**src/rtl/srg_muldiv_pkg.sv**
```systemverilog
// Shared constants for the multi-cycle multiply/divide sequencer: FSM state
// encodings, ALU opcodes and iteration counter type.
package srg_muldiv_pkg;

  typedef logic [2:0] state_t;

  // State encodings stay plain constants so legacy decode logic can reuse them.
  localparam state_t S_IDLE    = 3'd0;
  localparam state_t S_PREP    = 3'd1;
  localparam state_t S_MUL     = 3'd2;
  localparam state_t S_DIV_CMP = 3'd3;
  localparam state_t S_DIV_SUB = 3'd4;
  localparam state_t S_FIX     = 3'd5;
  localparam state_t S_DONE    = 3'd6;

  typedef enum logic [2:0] {
    ALU_AND = 3'b000,
    ALU_OR  = 3'b001,
    ALU_ADD = 3'b010,
    ALU_SUB = 3'b110,
    ALU_GE  = 3'b111
  } alu_op_e;

  localparam int ITER_COUNT = 32;

  typedef logic [4:0] iter_t;

  localparam iter_t ITER_LAST = iter_t'(ITER_COUNT - 1);

endpackage

```
**src/rtl/srg_32Bit_ALU.sv**
```systemverilog
// 32-bit datapath ALU: AND, OR, ADD, SUB and unsigned GE (carry-out replicated
// across the result so any bit can be used as the flag).
module srg_32Bit_ALU
  import srg_muldiv_pkg::*;
(
  input  logic [31:0] a,
  input  logic [31:0] b,
  input  logic [2:0]  alu_control,
  output logic [31:0] result,
  output logic        Overflow
);

  logic        sub;
  logic [31:0] b_eff;
  logic [32:0] sum;

  // NOTE: every signal written here gets a default first, so no path leaves it
  // unassigned and no latch is inferred.
  always_comb begin
    sub      = alu_control[2];
    b_eff    = sub ? ~b : b;
    sum      = {1'b0, a} + {1'b0, b_eff} + {32'b0, sub};
    result   = '0;
    Overflow = 1'b0;
    case (alu_control)
      ALU_AND: result = a & b;
      ALU_OR:  result = a | b;
      ALU_ADD, ALU_SUB: begin
        result   = sum[31:0];
        Overflow = (a[31] == b_eff[31]) && (sum[31] != a[31]);
      end
      ALU_GE:  result = {32{sum[32]}};
      default: result = '0;
    endcase
  end

endmodule

```
**src/rtl/srg_muldiv_seq.sv**
```systemverilog
// Multi-cycle MULT/DIV sequencer driving one private srg_32Bit_ALU; one bit per
// step. Define SRG_MULDIV_SIGNED_EN to add signed_op and the PREP/FIX states.
module srg_muldiv_seq
  import srg_muldiv_pkg::*;
(
  input  logic        clk,
  input  logic        rst_n,
  input  logic        start,
  input  logic        op,
`ifdef SRG_MULDIV_SIGNED_EN
  input  logic        signed_op,
`endif
  input  logic [31:0] a,
  input  logic [31:0] b,
  output logic        busy,
  output logic        done,
  output logic [31:0] hi,
  output logic [31:0] lo,
  output logic        div_by_zero
);

  state_t      state;
  state_t      iter_exit;
  iter_t       cnt;
  logic [31:0] mcand;
  logic        op_q;
  logic        ge;
`ifdef SRG_MULDIV_SIGNED_EN
  logic        sgn;
  logic        sa;
  logic        sb;
`endif

  logic [31:0] alu_a;
  logic [31:0] alu_b;
  alu_op_e     alu_op;
  logic [31:0] alu_res;
  logic        alu_ovf_unused;
  logic [31:0] mul_sum;
  logic        mul_carry;

  srg_32Bit_ALU u_alu (
    .a           (alu_a),
    .b           (alu_b),
    .alu_control (alu_op),
    .result      (alu_res),
    .Overflow    (alu_ovf_unused)
  );

  always_comb begin
    alu_a  = hi;
    alu_b  = mcand;
    alu_op = ALU_ADD;
    case (state)
      S_DIV_CMP: begin
        alu_a  = {hi[30:0], lo[31]};
        alu_op = ALU_GE;
      end
      S_DIV_SUB: alu_op = ALU_SUB;
`ifdef SRG_MULDIV_SIGNED_EN
      // Phase 0 negates the a operand, phase 1 the b operand; their homes
      // swap between multiply (mcand=a, lo=b) and divide (lo=a, mcand=b).
      S_PREP: begin
        alu_a  = '0;
        alu_b  = (cnt[0] ^ op_q) ? lo : mcand;
        alu_op = ALU_SUB;
      end
      S_FIX: begin
        alu_a  = '0;
        alu_b  = cnt[0] ? hi : lo;
        alu_op = ALU_SUB;
      end
`endif
      default: ;
    endcase
  end

  // Carry out of hi+mcand rebuilt from the operand and sum sign bits.
  always_comb begin
    mul_sum   = hi;
    mul_carry = 1'b0;
    if (lo[0]) begin
      mul_sum   = alu_res;
      mul_carry = (hi[31] & mcand[31]) | ((hi[31] ^ mcand[31]) & ~alu_res[31]);
    end
  end

`ifdef SRG_MULDIV_SIGNED_EN
  assign iter_exit = sgn ? S_FIX : S_DONE;
`else
  assign iter_exit = S_DONE;
`endif

  // NOTE: sequential state uses non-blocking assignments only, so every
  // register samples the pre-edge values of the others.
  always_ff @(posedge clk or negedge rst_n) begin
    // NOTE: all state is plain flops (no memories), so every register is reset.
    if (!rst_n) begin
      state       <= S_IDLE;
      cnt         <= '0;
      mcand       <= '0;
      op_q        <= 1'b0;
      ge          <= 1'b0;
      hi          <= '0;
      lo          <= '0;
      div_by_zero <= 1'b0;
`ifdef SRG_MULDIV_SIGNED_EN
      sgn         <= 1'b0;
      sa          <= 1'b0;
      sb          <= 1'b0;
`endif
    end else begin
      case (state)
        S_IDLE, S_DONE: begin
          if (start) begin
            op_q        <= op;
            cnt         <= '0;
            div_by_zero <= op && (b == '0);
            if (!op) begin
              hi    <= '0;
              lo    <= b;
              mcand <= a;
            end else if (b == '0) begin
              hi    <= a;
              lo    <= '1;
              mcand <= b;
            end else begin
              hi    <= '0;
              lo    <= a;
              mcand <= b;
            end
`ifdef SRG_MULDIV_SIGNED_EN
            sgn <= signed_op;
            sa  <= signed_op & a[31];
            sb  <= signed_op & b[31];
            if (signed_op) state <= S_PREP;
            else
`endif
            state <= op ? ((b == '0) ? S_DONE : S_DIV_CMP) : S_MUL;
          end else begin
            state <= S_IDLE;
          end
        end
        S_MUL: begin
          {hi, lo} <= {mul_carry, mul_sum, lo[31:1]};
          cnt      <= cnt + 1'b1;
          if (cnt == ITER_LAST) state <= iter_exit;
        end
        S_DIV_CMP: begin
          {hi, lo} <= {hi[30:0], lo, 1'b0};
          // A bit shifted out of rem means rem already exceeds any divisor.
          ge       <= hi[31] | alu_res[0];
          state    <= S_DIV_SUB;
        end
        S_DIV_SUB: begin
          if (ge) begin
            hi    <= alu_res;
            lo[0] <= 1'b1;
          end
          cnt   <= cnt + 1'b1;
          state <= (cnt == ITER_LAST) ? iter_exit : S_DIV_CMP;
        end
`ifdef SRG_MULDIV_SIGNED_EN
        S_PREP: begin
          if (!div_by_zero) begin
            if (!cnt[0] && sa) begin
              if (op_q) lo <= alu_res;
              else      mcand <= alu_res;
            end
            if (cnt[0] && sb) begin
              if (op_q) mcand <= alu_res;
              else      lo <= alu_res;
            end
          end
          cnt <= cnt + 1'b1;
          if (cnt[0]) begin
            cnt   <= '0;
            state <= op_q ? (div_by_zero ? S_DONE : S_DIV_CMP) : S_MUL;
          end
        end
        S_FIX: begin
          if (!cnt[0]) begin
            if (sa ^ sb) lo <= alu_res;
          end else if (!op_q) begin
            // 64-bit negate: hi takes the borrow only when lo was zero.
            if (sa ^ sb) hi <= (lo == '0) ? alu_res : ~hi;
          end else if (sa) begin
            hi <= alu_res;
          end
          cnt <= cnt + 1'b1;
          if (cnt[0]) begin
            cnt   <= '0;
            state <= S_DONE;
          end
        end
`endif
        default: state <= S_IDLE;
      endcase
    end
  end

  assign busy = (state != S_IDLE) && (state != S_DONE);
  assign done = (state == S_DONE);

endmodule

```
**config.mk**
```make
export PLATFORM = ihp-sg13g2
export DESIGN_NAME = srg_muldiv_seq
export DESIGN_NICKNAME = d
export VERILOG_FILES = /design/src/rtl/srg_muldiv_pkg.sv /design/src/rtl/srg_32Bit_ALU.sv /design/src/rtl/srg_muldiv_seq.sv
export SDC_FILE = /design/constraint.sdc
export NUM_CORES = 1
export LEC_CHECK = 0
export ABC_AREA = 1
export BUFFER_PORTS_ARGS = -buffer_cell sg13g2_buf_2
export CAP_MARGIN = 20
export CORE_MARGIN = 20
export CORE_UTILIZATION = 30
export DETAILED_ROUTE_END_ITERATION = 10
export PLACE_DENSITY = 0.56
export SETUP_SLACK_MARGIN = 0.15
export SLEW_MARGIN = 25
export SYNTH_ARGS = -nofsm -noshare
export SYNTH_HDL_FRONTEND = slang
export SYNTH_SLANG_ARGS = --single-unit
```
**constraint.sdc**
```tcl
create_clock -name clk -period 7.75 [get_ports clk]
set_clock_uncertainty 0.1 [all_clocks]
set_input_delay 0 -clock clk [delete_from_list [all_inputs] [get_ports clk]]
set_output_delay 0 -clock clk [all_outputs]
set_load 0.02 [all_outputs]
```
Word level (Yosys, flattened, before mapping)
Index checks and enable logic that the tools add are counted.

cells by class
  $add $sub $neg = 3
  equality and inequality tests = 13
  multiplexer cells = 26
  bitwise operators = 9
  reductions and logical operators = 16

operator list
  kind                 number
  $mux 32              11
  $pmux 32 s4          2
  $pmux 31 s3          1
  $add 32x32->33       1
  $add 33x1->33        1
  $and 32x32->32       1
  $logic_not 32->1     1
  $not 32->32          1
  $or 32x32->32        1
  $mux 3               5
  $eq 3x3->1 const B   4
  $pmux 3 s4           1
  $pmux 5 s2           1
  $eq 3x2->1 const B   3
  $logic_not 3->1      2
  $ne 2x2->1 const B   3
  $pmux 3 s2           1
  $reduce_and 2->1     3
  $reduce_bool 3->1    2
  $reduce_or 2->1      3
  $add 5x1->5 const B  1
  $eq 5x5->1 const B   1
  $mux 5               1
  $pmux 1 s4           1
  11 further kinds     15

storage, ports and cells
  register bits = 106
  bits of input ports = 68
  output and inout bits = 67

Logic depth before layout (Yosys ltp)
Gate-level depths: netlist (run 1).

  depth in word-level cells = 11
  depth in mapped cells = 43

By module
Synthesis (run 1) repeated with hierarchy kept, for this count alone.

unflattened totals
  cells, all modules = 1,629
  area, all modules = 18,244.2 um2

modules (own cells, without submodules)
  module          instances  cells each  area an instance (um2)  seq. area each (um2)
  srg_muldiv_seq  1          1,075       13,421.6                5,192.8
  srg_32Bit_ALU   1          554         4,822.6                 0.0

Least setup slack after synthesis (run 1)
No wires, ideal clock.

  path kind = register -> register
  start = register state[2]
  end = register hi[1]
  arrival time = 2.478 ns
  path slack = 5.053 ns
  stages on the path, launching flop included = 41
  clock period less this slack = 2.697 ns
  cells stage by stage = dfrbpq_1 > inv_4 > nand3_1 > buf_8 > buf_8 > a21oi_1 > nand2_2 > nor2b_2 > nand2_2 > nand2_2 > nand2_2 > nand2_2 > nand3_1 > nand2_2 > nand2_2 > nand2_2 > nand2_2 > nand2_2 > (+5 left out) > nand2_2 > nand2_2 > nand2_2 > nand2_2 > nand2_2 > nand2_2 > nand2_2 > nand2_2 > nand2_2 > nand2_2 > nand2_2 > nand2_2 > nand3_1 > buf_8 > o21ai_1 > a21oi_1 > nor2_1 > nor2_1

on the way
  cells in the longest elaborated chain, start to end = 8

ends and longest elaborated chain
  what                                             line                                         RTL
  start: declaration                               srg_muldiv_seq.sv:22                         state_t state;
  start signal: assignment                         srg_muldiv_seq.sv:139                        state <= op ? ((b == '0) ? S_DONE : S_DIV_CMP) : S_MUL;
  start signal: assignment                         srg_muldiv_seq.sv:147                        if (cnt == ITER_LAST) state <= iter_exit;
  start signal: assignment                         srg_muldiv_seq.sv:161                        state <= (cnt == ITER_LAST) ? iter_exit : S_DIV_CMP;
  $eq 3x3->1 / $eq 3x2->1 (equally long branches)  srg_muldiv_seq.sv:54, srg_muldiv_seq.sv:113
  $pmux 3 s2                                       srg_muldiv_seq.sv:54                         case (state)
  $mux 32                                          srg_32Bit_ALU.sv:21                          b_eff = sub ? ~b : b;
  $add 32x32->33                                   srg_32Bit_ALU.sv:22                          sum = {1'b0, a} + {1'b0, b_eff} + {32'b0, sub};
  $add 33x1->33                                    srg_32Bit_ALU.sv:22
  $pmux 32 s4                                      srg_32Bit_ALU.sv:25                          case (alu_control)
  $mux 32, on equally long branches                srg_muldiv_seq.sv:156, srg_muldiv_seq.sv:82
  $pmux 32 s4                                      srg_muldiv_seq.sv:113                        case (state)
  end signal: assignment                           srg_muldiv_seq.sv:145                        {hi, lo} <= {mul_carry, mul_sum, lo[31:1]};
  end signal: assignment                           srg_muldiv_seq.sv:150                        {hi, lo} <= {hi[30:0], lo, 1'b0};
  end signal: assignment                           srg_muldiv_seq.sv:157                        hi <= alu_res;
  end: declaration                                 srg_muldiv_seq.sv:17                         output logic [31:0] hi,

Several ways; a longest one is shown, not always the timed one. The select of a mux whose other input is x is not followed.
A chain may end at the register's enable or synchronous reset.

Worst setup path after layout (run 1)
  start = register state[2]
  end = register hi[5]

The elaborated chain is that of the path after synthesis.

==> results of run 1 <==
## worst max-delay path: cells and delay by family (launching register included)
family          cells  cell delay, ps
simple gates       32            1850
buf+inv             7            1140
compound gates      3             310
flops               1             220
## cell type report
class	count	area [um^2]
fill	3348	31700
multi-input combinational	1025	9280
sequential	106	5190
timing repair buffer	353	3590
clock buffer	17	749
inverter	82	457
clock inverter	6	32.7
## sequential cells by signal, indices dropped and copies added (netlist names)
signal	flops
div_by_zero	1
alu_b	32
state	3
hi	32
cnt	5
ge	1
lo	32
## logic make-up (layout without fill, tap and decap cells)
kind of cell           count (synthesis)  after routing  synth area share [%]
AO/OA/AOI/OAI                        400            400                  24.5
XOR/XNOR                              58             58                  5.35
buffers and inverters                166            458                  8.03
flip-flops                           106            106                  33.0
multiplexers                           1              1                 0.115
AND/OR/NAND/NOR                      566            566                  29.0
## placed cells by master, fill, tap and decap left out, drive strengths merged
master       count
o21ai          102
nor3             8
nand4            5
dlygate4sd3     86
nor2           223
inv             88
nor4            10
buf            284
nand3b           4
a22oi            4
nand2b          48
nand2          220
xor2             4
a221oi          40
xnor2           54
a21oi          254
mux2             1
nand3           23
nor2b           25
dfrbpq         106
## worst paths after layout
path                          start      to  slack, ps
max                        state[2]   hi[5]       4010
min                           a[18]  hi[18]         30
max reg2reg                state[2]   hi[5]       4010
min reg2reg                  cnt[3]  cnt[3]        200
max in group asynchronous     rst_n  hi[22]       6300
min in group asynchronous     rst_n  lo[15]        200
## stage by stage
stage | std cells | setup slack [ps] | util [%] | hold WS [ps] | area (um^2)
4_1_cts | 1589 | 4030 | 37.9 | 14.6 | 19300
5_1_grt | 1589 | 3620 | 37.9 | 37.2 | 19300
6_report | 1589 | 4010 | 37.9 | 26.7 | 19300
3_3_place_gp | 1480 | 4170 | 33.6 | 146 | 17100
2_1_floorplan | 1297 | 5050 | - | -2.99 | 15700
3_5_place_dp | 1480 | 4040 | 33.6 | 144 | 17100
## repair_timing
action / in CTS / in global routing
endpoints found under the hold margin: 91 / 0
setup endpoints to repair: 0 / 0
hold buffers: 86 / 0
## layer usage
metal   wire length (um)  up-vias  global-route usage [%]
Metal5                27        -                       0
Metal4              1850        3                   0.172
Metal3             21900      234                    14.2
Metal2             20700     4500                    18.5
Metal1                 -     5005                       -
==> impl_metrics.env, run 1 <==
export IMPL_status="finished, violations left"
export IMPL_violations="fanout limit"
export IMPL_worstPathRequired_ps=7840
export IMPL_worstSkewPairLatency_ps=310
export IMPL_grt_use_total_pct=8.10
export IMPL_slowest_stage="dfrbpq_1"
export IMPL_arrival_ps=3830
export IMPL_syn_area_um2=15700
export IMPL_fin_crit_ps=3740
export IMPL_nets=1653
export IMPL_syn_nets=1365
export IMPL_crit_top_cell="nand2_2"
export IMPL_grt_pass1_vias=9846
export IMPL_cts_tree="built"
export IMPL_critPathMaxStageDelay_ps=220
export IMPL_slew_headroom_pct=86.8
export IMPL_portBuffers=134
export IMPL_yosysTopAreaCellShare_pct=33.0
export IMPL_grt_pass1_wl_um=67800
export IMPL_ys_flop_type="dfrbpq_1"
export IMPL_reg2reg_depth=42
export IMPL_finalWirelength_um=44500
export IMPL_area_delta_synth_final_pct=22.6
export IMPL_antenna_found_initial=0
export IMPL_yosys_top_cells_count="253 x a21oi_1, 218 x nor2_1, 180 x nand2_1"
export IMPL_wl_per_cell_um=28.0
export IMPL_rsz0062_at_grt="false"
export IMPL_fp_dieH_um=269
export IMPL_fanout_violations=1
export IMPL_fmax_ghz=0.267
export IMPL_grt_max_degree=17
export IMPL_slew_viol_final=0
export IMPL_synth_cells=1297
export IMPL_tightest_slew_ps=331
export IMPL_antenna_left=0
export IMPL_std_cell_rows=59
export IMPL_ys_ff_latch=106
export IMPL_cts_buffers_inserted=17
export IMPL_die_w_um=269
export IMPL_drtIter0Drc=556
export IMPL_endpoint_kind="flip-flop"
export IMPL_fin_crit_sh_pct=48.3
export IMPL_cts_buffer_depth=2
export IMPL_yosysSeqAreaShare_pct=33.0
export IMPL_cts_sinks=106
export IMPL_critPathLaunchType="flip-flop"
export IMPL_cts_setup_buffers=0
export IMPL_post_dp_hpwl_um=36300
export IMPL_post_synth_top_count_cell="a21oi_1"
export IMPL_synth_area_top_cells="dfrbpq_1 33%, a21oi_1 15%, nor2_1 10%, nand2_1 8.3%, o21ai_1 5.9%"
export IMPL_overflow=0
export IMPL_finalHoldViolCount=0
export IMPL_globalplace_congestion=0.549
export IMPL_cts_resized=0
export IMPL_drive_gt1_share_pct=12.9
export IMPL_ys_warnings_count=1
export IMPL_viasPerCell=6.13
export IMPL_htree_num_levels=4
export IMPL_worstHoldPathType="in2reg"
export IMPL_crit_type="reg2reg"
export IMPL_synth_largest_area_cell="dfrbpq_1"
export IMPL_ioPinCount=135
export IMPL_whs_path_depth=5
export IMPL_initial_core_util_pct=30.9
export IMPL_dr_pass1_iters=4
export IMPL_syn_avg_cell_area_um2=12.1
export IMPL_max_cap_violations=0
export IMPL_tap_cell_count=0
export IMPL_die_area_um2=72400
export IMPL_vias=9742
export IMPL_cts_root_buffer="buf_8"
export IMPL_tns_ps=0
export IMPL_clk_pin_slew_ps=30
export IMPL_finalSetupViolCount=0
export IMPL_cp_max_fo=8
export IMPL_coreArea_um2=51000
export IMPL_ys_types=30
export IMPL_insertedDiodeCount=0
export IMPL_drc=0
Power of run 1 is not shown: default switching activity piles up to over one toggle a cycle in this logic, so the estimate is an artifact.
==> run 2, diff against run 1 <==
--- a/config.mk
+++ b/config.mk
@@ -11,7 +11,7 @@
 export CORE_MARGIN = 20
 export CORE_UTILIZATION = 30
 export DETAILED_ROUTE_END_ITERATION = 10
-export PLACE_DENSITY = 0.56
+export PLACE_DENSITY = 0.57
 export SETUP_SLACK_MARGIN = 0.15
 export SLEW_MARGIN = 25
 export SYNTH_ARGS = -nofsm -noshare
==> constraint.sdc (replaced) <==
create_clock -name clk -period 3.4 [get_ports clk]
set_clock_uncertainty 0.1 [all_clocks]
set_input_delay 0 -clock clk [delete_from_list [all_inputs] [get_ports clk]]
set_output_delay 0 -clock clk [all_outputs]
set_load 0.02 [all_outputs]
==> run 2 against run 1 <==
The flow still finishes with violations (fanout limit). First-iteration DRC count is 28% higher. Die area stayed put. Critical endpoint is now hi[2]. Final area is 5.8% higher. Fmax is 14% higher. Register-to-register slack worse by 3900 ps.
==> impl_metrics.env, run 2 (synthesized netlist as in run 1, its figures left out) <==
export IMPL_portBuffers=134
export IMPL_worstPathRequired_ps=3480
export IMPL_coreArea_um2=51000
export IMPL_finalWirelength_um=46500
export IMPL_endpoint_kind="flip-flop"
export IMPL_drive_gt1_share_pct=17.8
export IMPL_grt_pass1_wl_um=67600
export IMPL_violations="fanout limit"
export IMPL_pre_cts_ws_ps=150
export IMPL_cts_tree="built"
export IMPL_crit_type="reg2reg"
export IMPL_fin_util_pct=40.1
export IMPL_fin_ws_ps=113
export IMPL_slew_headroom_pct=75.5
export IMPL_cts_buffers_inserted=17
export IMPL_tap_cell_count=0
export IMPL_arrival_ps=3360
export IMPL_finalHoldViolCount=0
export IMPL_initial_core_util_pct=30.9
export IMPL_cts_root_buffer="buf_8"
export IMPL_grt_use_total_pct=8.07
export IMPL_post_dp_hpwl_um=36700
export IMPL_clk_pin_slew_ps=30
export IMPL_worstHoldPathType="in2reg"
export IMPL_slew_viol_final=0
export IMPL_area_delta_synth_final_pct=29.8
export IMPL_insertedDiodeCount=0
export IMPL_critPathMaxStageDelay_ps=200
export IMPL_slowest_stage="dfrbpq_2"
export IMPL_antenna_left=0
export IMPL_fin_crit_ps=3290
export IMPL_antenna_found_initial=0
export IMPL_nets=1737
export IMPL_vias=9997
export IMPL_viasPerCell=5.98
export IMPL_crit_top_cell="buf_1"
export IMPL_ioPinCount=135
export IMPL_wl_per_cell_um=27.8
export IMPL_drc=0
export IMPL_finalSetupViolCount=0
export IMPL_overflow=0
export IMPL_std_cell_rows=59
export IMPL_fp_dieH_um=269
export IMPL_grt_max_degree=17
export IMPL_final_cell_mix="235 x a21oi_1, 212 x nor2_1, 197 x buf_1"
export IMPL_critPathLaunchType="flip-flop"
export IMPL_fmax_ghz=0.304
export IMPL_rsz0062_at_grt="true"
export IMPL_die_area_um2=72400
export IMPL_tightest_slew_ps=615
export IMPL_cts_buffer_depth=2
export IMPL_drtIter0Drc=711
export IMPL_final_common_cell="a21oi_1"
export IMPL_fillers=3310
export IMPL_die_w_um=269
export IMPL_htree_num_levels=4
export IMPL_grt_pass1_vias=9799
export IMPL_max_cap_violations=0
export IMPL_cts_sinks=106
export IMPL_globalplace_congestion=0.555
export IMPL_cp_max_fo=8
export IMPL_status="finished, violations left"
export IMPL_fin_crit_sh_pct=96.7
export IMPL_fanout_violations=1
export IMPL_worstSkewPairLatency_ps=300
export IMPL_dr_pass1_iters=5
-- run 2: cell count changes in the layout (fill, tap and decap cells not counted), sizes merged --
| cell | delta |
|---|---|
| dlygate4sd3 | -2 |
| buf | +86 |
-- run 2: layout make-up --
class / instances / area, um^2 / area share (%)
inverter: 82 / 457 / 2.24
timing repair buffer: 437 / 4420 / 21.6
clock inverter: 6 / 32.7 / 0.160
clock buffer: 17 / 749 / 3.67
sequential: 106 / 5200 / 25.5
multi-input combinational: 1025 / 9560 / 46.8
-- run 2: what timing repair did --
| item | 4_1_cts | 5_1_grt |
|---|---|---|
| pin swaps | 0 | 39 |
| cloned | 0 | 0 |
| hold buffers | 84 | 0 |
| setup endpoints to repair | 2 | 34 |
| setup buffers | 0 | 77 |
| hold endpoints to repair | 80 | 0 |
| gates resized for setup | 1 | 99 |
-- run 2: routing by layer --
metal / routed length [um] / GRT usage (%)
Metal2: 22200 / 18.3
Metal3: 22200 / 14.1
Metal4: 2070 / 0.309
Metal5: 64 / 0
-- run 2: worst max-delay path: cells and delay by family, from the launching register on --
kind | cells | cell delay, ps
XOR/XNOR | 1 | 150
AND/OR/NAND/NOR | 6 | 550
AO/OA/AOI/OAI | 3 | 230
flip-flops | 1 | 200
buffers and inverters | 27 | 1950
-- run 2: stage by stage --
stage	hold slack (ps)	std cells	TNS (ps)	cell area, um^2
global route	9.17	1673	-349	20400
global placement	146	1488	0	17200
finish	11.3	1673	0	20400
floorplan	-2.99	1297	0	15700
CTS	1.58	1596	0	19400
detailed placement	144	1489	0	17200
-- run 2: worst paths after layout --
kind                              to  slack (ps)      from  cells past startpoint
max                            hi[2]         110  state[2]                     37
min                           hi[16]          10     a[16]                      5
max reg2reg                    hi[2]         110  state[2]                     37
min reg2reg                 alu_b[2]         210  alu_b[2]                      2
max in group asynchronous  alu_b[16]        1920     rst_n                      6
min in group asynchronous     lo[13]         210     rst_n                      2
Power of run 2 is left out for the same reason.
==> run 3, diff against run 2 <==
--- a/config.mk
+++ b/config.mk
@@ -5,15 +5,13 @@
 export SDC_FILE = /design/constraint.sdc
 export NUM_CORES = 1
 export LEC_CHECK = 0
-export ABC_AREA = 1
 export BUFFER_PORTS_ARGS = -buffer_cell sg13g2_buf_2
 export CAP_MARGIN = 20
 export CORE_MARGIN = 20
 export CORE_UTILIZATION = 30
 export DETAILED_ROUTE_END_ITERATION = 10
-export PLACE_DENSITY = 0.57
+export PLACE_DENSITY = 0.56
 export SETUP_SLACK_MARGIN = 0.15
-export SLEW_MARGIN = 25
 export SYNTH_ARGS = -nofsm -noshare
 export SYNTH_HDL_FRONTEND = slang
 export SYNTH_SLANG_ARGS = --single-unit
==> run 3 against run 2 <==
The run still ends with fanout limit unresolved. Worst setup slack improved by 220 ps. Die area rose by 29%. Via count is 29% higher. Utilization fell by 5.6 points. Sequential cell count is the same. Count of clock-buffer cells in the layout is the same. Final area grew 17%. First-iteration DRC count up 46%. Global-route usage rose by 0.25 points. Routed wire length is 30% higher. Synthesized area up 35%. Synthesized cell count increased by 25%.
==> impl_metrics.env, run 3 <==
export IMPL_yosysSeqAreaShare_pct=24.5
export IMPL_tap_cell_count=0
export IMPL_finalWirelength_um=60700
export IMPL_slew_headroom_pct=85.4
export IMPL_dp_cells=1740
export IMPL_clk_pin_slew_ps=30
export IMPL_ir_drop_mv=6.32
export IMPL_area_delta_synth_final_pct=12.8
export IMPL_globalplace_congestion=0.553
export IMPL_syn_nets=1693
export IMPL_final_area_um2=23900
export IMPL_powerDensity_nw_per_um2=474
export IMPL_tns_ps=0
export IMPL_synth_largest_area_cell="dfrbpq_1"
export IMPL_wl_metal3_um=27500
export IMPL_wl_metal2_um=29200
export IMPL_grt_pass1_vias=12534
export IMPL_ff_latch_area_um2=5200
export IMPL_post_dp_hpwl_um=48800
export IMPL_fin_crit_sh_pct=90.3
export IMPL_worstPathRequired_ps=3490
export IMPL_r2r_start="state[1]"
export IMPL_violations="fanout limit"
export IMPL_ys_warnings_count=1
export IMPL_vias=12893
export IMPL_insertedDiodeCount=0
export IMPL_p_leak_nw=2950
export IMPL_fanout_violations=1
export IMPL_endpoint_kind="flip-flop"
export IMPL_nets=1940
export IMPL_drc=0
export IMPL_yosys_top_cells_count="188 x a21oi_1, 155 x nor2_1, 142 x o21ai_1"
export IMPL_tightest_slew_ps=365
export IMPL_fin_crit_ps=3070
export IMPL_viasPerCell=6.87
export IMPL_slew_viol_final=0
export IMPL_arrival_ps=3160
export IMPL_cts_tree="built"
export IMPL_cts_root_buffer="buf_8"
export IMPL_dpl_cell_area_um2=21300
export IMPL_coreArea_um2=69200
export IMPL_wl_per_cell_um=32.3
export IMPL_crit_type="reg2reg"
export IMPL_crit_path_end="hi[31]"
export IMPL_status="finished, violations left"
export IMPL_htree_num_levels=4
export IMPL_ioPinCount=135
export IMPL_p_seq_share_pct=28.2
export IMPL_worstHoldPathType="in2reg"
export IMPL_final_cell_mix="187 x a21oi_1, 187 x buf_1, 157 x buf_2"
export IMPL_initial_core_util_pct=30.6
export IMPL_cell_internal_pwr_w=0.00617
export IMPL_grt_max_degree=17
export IMPL_overflow=0
export IMPL_swShare_pct=45.4
export IMPL_fmax_ghz=0.326
export IMPL_critPathLaunchType="flip-flop"
export IMPL_crit_path_start="state[1]"
export IMPL_synth_area_top_cells="dfrbpq_1 25%, mux2_1 9.3%, a21oi_1 8.1%, o21ai_1 6.1%, nor2_1 5.3%"
export IMPL_dr_pass1_iters=4
export IMPL_fillers=4621
export IMPL_cts_buffers_inserted=17
export IMPL_switchingPower_w=0.00514
export IMPL_ys_types=44
export IMPL_cts_buffer_depth=2
export IMPL_fp_dieH_um=306
export IMPL_combPwrFrac_pct=62.1
export IMPL_reg2reg_depth=19
export IMPL_worstSkewPairLatency_ps=310
export IMPL_grt_pass1_wl_um=90700
export IMPL_drtIter0Drc=1039
export IMPL_drive_gt1_share_pct=11.4
export IMPL_multi_input_area_um2=13100
export IMPL_reg2reg_to="hi[31]"
export IMPL_die_area_um2=93400
export IMPL_syn_area_um2=21200
export IMPL_clkPwrFrac_pct=9.7
export IMPL_yosysTopAreaCellShare_pct=24.5
export IMPL_cp_max_fo=8
export IMPL_ys_ff_latch=106
export IMPL_dr_wl_metal4_um=3930
export IMPL_pre_cts_ws_ps=177
export IMPL_fin_cells=1876
export IMPL_synth_cells=1625
export IMPL_rsz0062_at_grt="false"
export IMPL_grt_use_total_pct=8.32
export IMPL_antenna_left=0
export IMPL_portBuffers=134
export IMPL_fin_ws_ps=331
export IMPL_std_cell_rows=69
export IMPL_finalSetupViolCount=0
export IMPL_rrSetupSlack_ps=330
export IMPL_syn_avg_cell_area_um2=13.0
export IMPL_die_w_um=306
export IMPL_max_cap_violations=0
export IMPL_cts_sinks=106
export IMPL_antenna_found_initial=0
export IMPL_post_synth_top_count_cell="a21oi_1"
export IMPL_ys_flop_type="dfrbpq_1"
export IMPL_finalHoldViolCount=0
## run 3: per-layer routing
layer / vias to the layer above / share of wire [%] / global-route usage, %
Metal5: - / 0.16 / 0
Metal4: 10 / 6.5 / 0.616
Metal3: 552 / 45 / 13.4
Metal2: 6070 / 48 / 20.0
Metal1: 6261 / - / -
## run 3: area by class of cell
cell class,count,share of cell area (%)
Clock buffer,17,3.14
Clock inverter,6,0.137
Inverter,59,1.38
Multi-Input combinational cell,1243,55.0
Sequential cell,106,21.8
Timing Repair Buffer,445,18.6
## run 3: power by group through the flow
stage	Combinational, W	Sequential [W]	Clock [W]
after global routing	0.00770	0.00327	0.00116
after CTS	0.00685	0.00320	0.00111
after floorplan	0.00543	0.00298	0
after detailed placement	0.00672	0.00322	0
after global placement	0.00668	0.00321	0
final	0.00702	0.00319	0.00110
## run 3: through the flow
stage,utilization (%),hold WS (ps),total power [W]
floorplan,-,-2.99,0.00841
global placement,30.8,156,0.00988
detailed placement,30.8,157,0.00994
CTS,34.2,37.5,0.0112
global route,34.5,74.3,0.0121
finish,34.5,45.3,0.0113
## run 3: how the worst min path moves through the flow
stage	depth (start not counted)	slack (ps)	start	to
2_1_floorplan	0	-3	rst_n	alu_b[0]
3_3_place_gp	3	160	a[30]	alu_b[30]
3_5_place_dp	3	160	a[18]	alu_b[18]
4_1_cts	4	40	op	div_by_zero
5_1_grt	4	70	op	div_by_zero
6_report	4	50	op	div_by_zero
## run 3: kinds of logic after synthesis
group | after synthesis | synth area share [%]
muxes | 108 | 9.26
AOI/OAI and AO/OA | 467 | 22.5
xor gates and xnor gates | 90 | 6.17
buffers and inverters | 276 | 13.6
and+or+nand+nor | 578 | 23.9
DFF | 106 | 24.5
## run 3: critical path: stages (launching register included)
cell      delay (ps)
dfrbpq_2         240
buf_2            140
buf_2            140
buf_2            140
or2_1            100
a21oi_1           80
nor4_2           220
buf_1            130
nand2_2           60
a221oi_1         190
and2_2           170
a221oi_1          80
buf_2            120
or4_2            280
a21oi_2          120
nor4_2            70
xnor2_1          140
a221oi_1         210
o21ai_1           90
a21o_1           130
## run 3: repair_timing
action / CTS / global route
setup endpoints to repair: 1 / 17
setup buffers: 0 / 16
hold buffers: 97 / 0
resized for setup: 1 / 18
pin swaps: 0 / 11
endpoints found under the hold margin: 104 / 0
(Power assumes the default switching activity.)
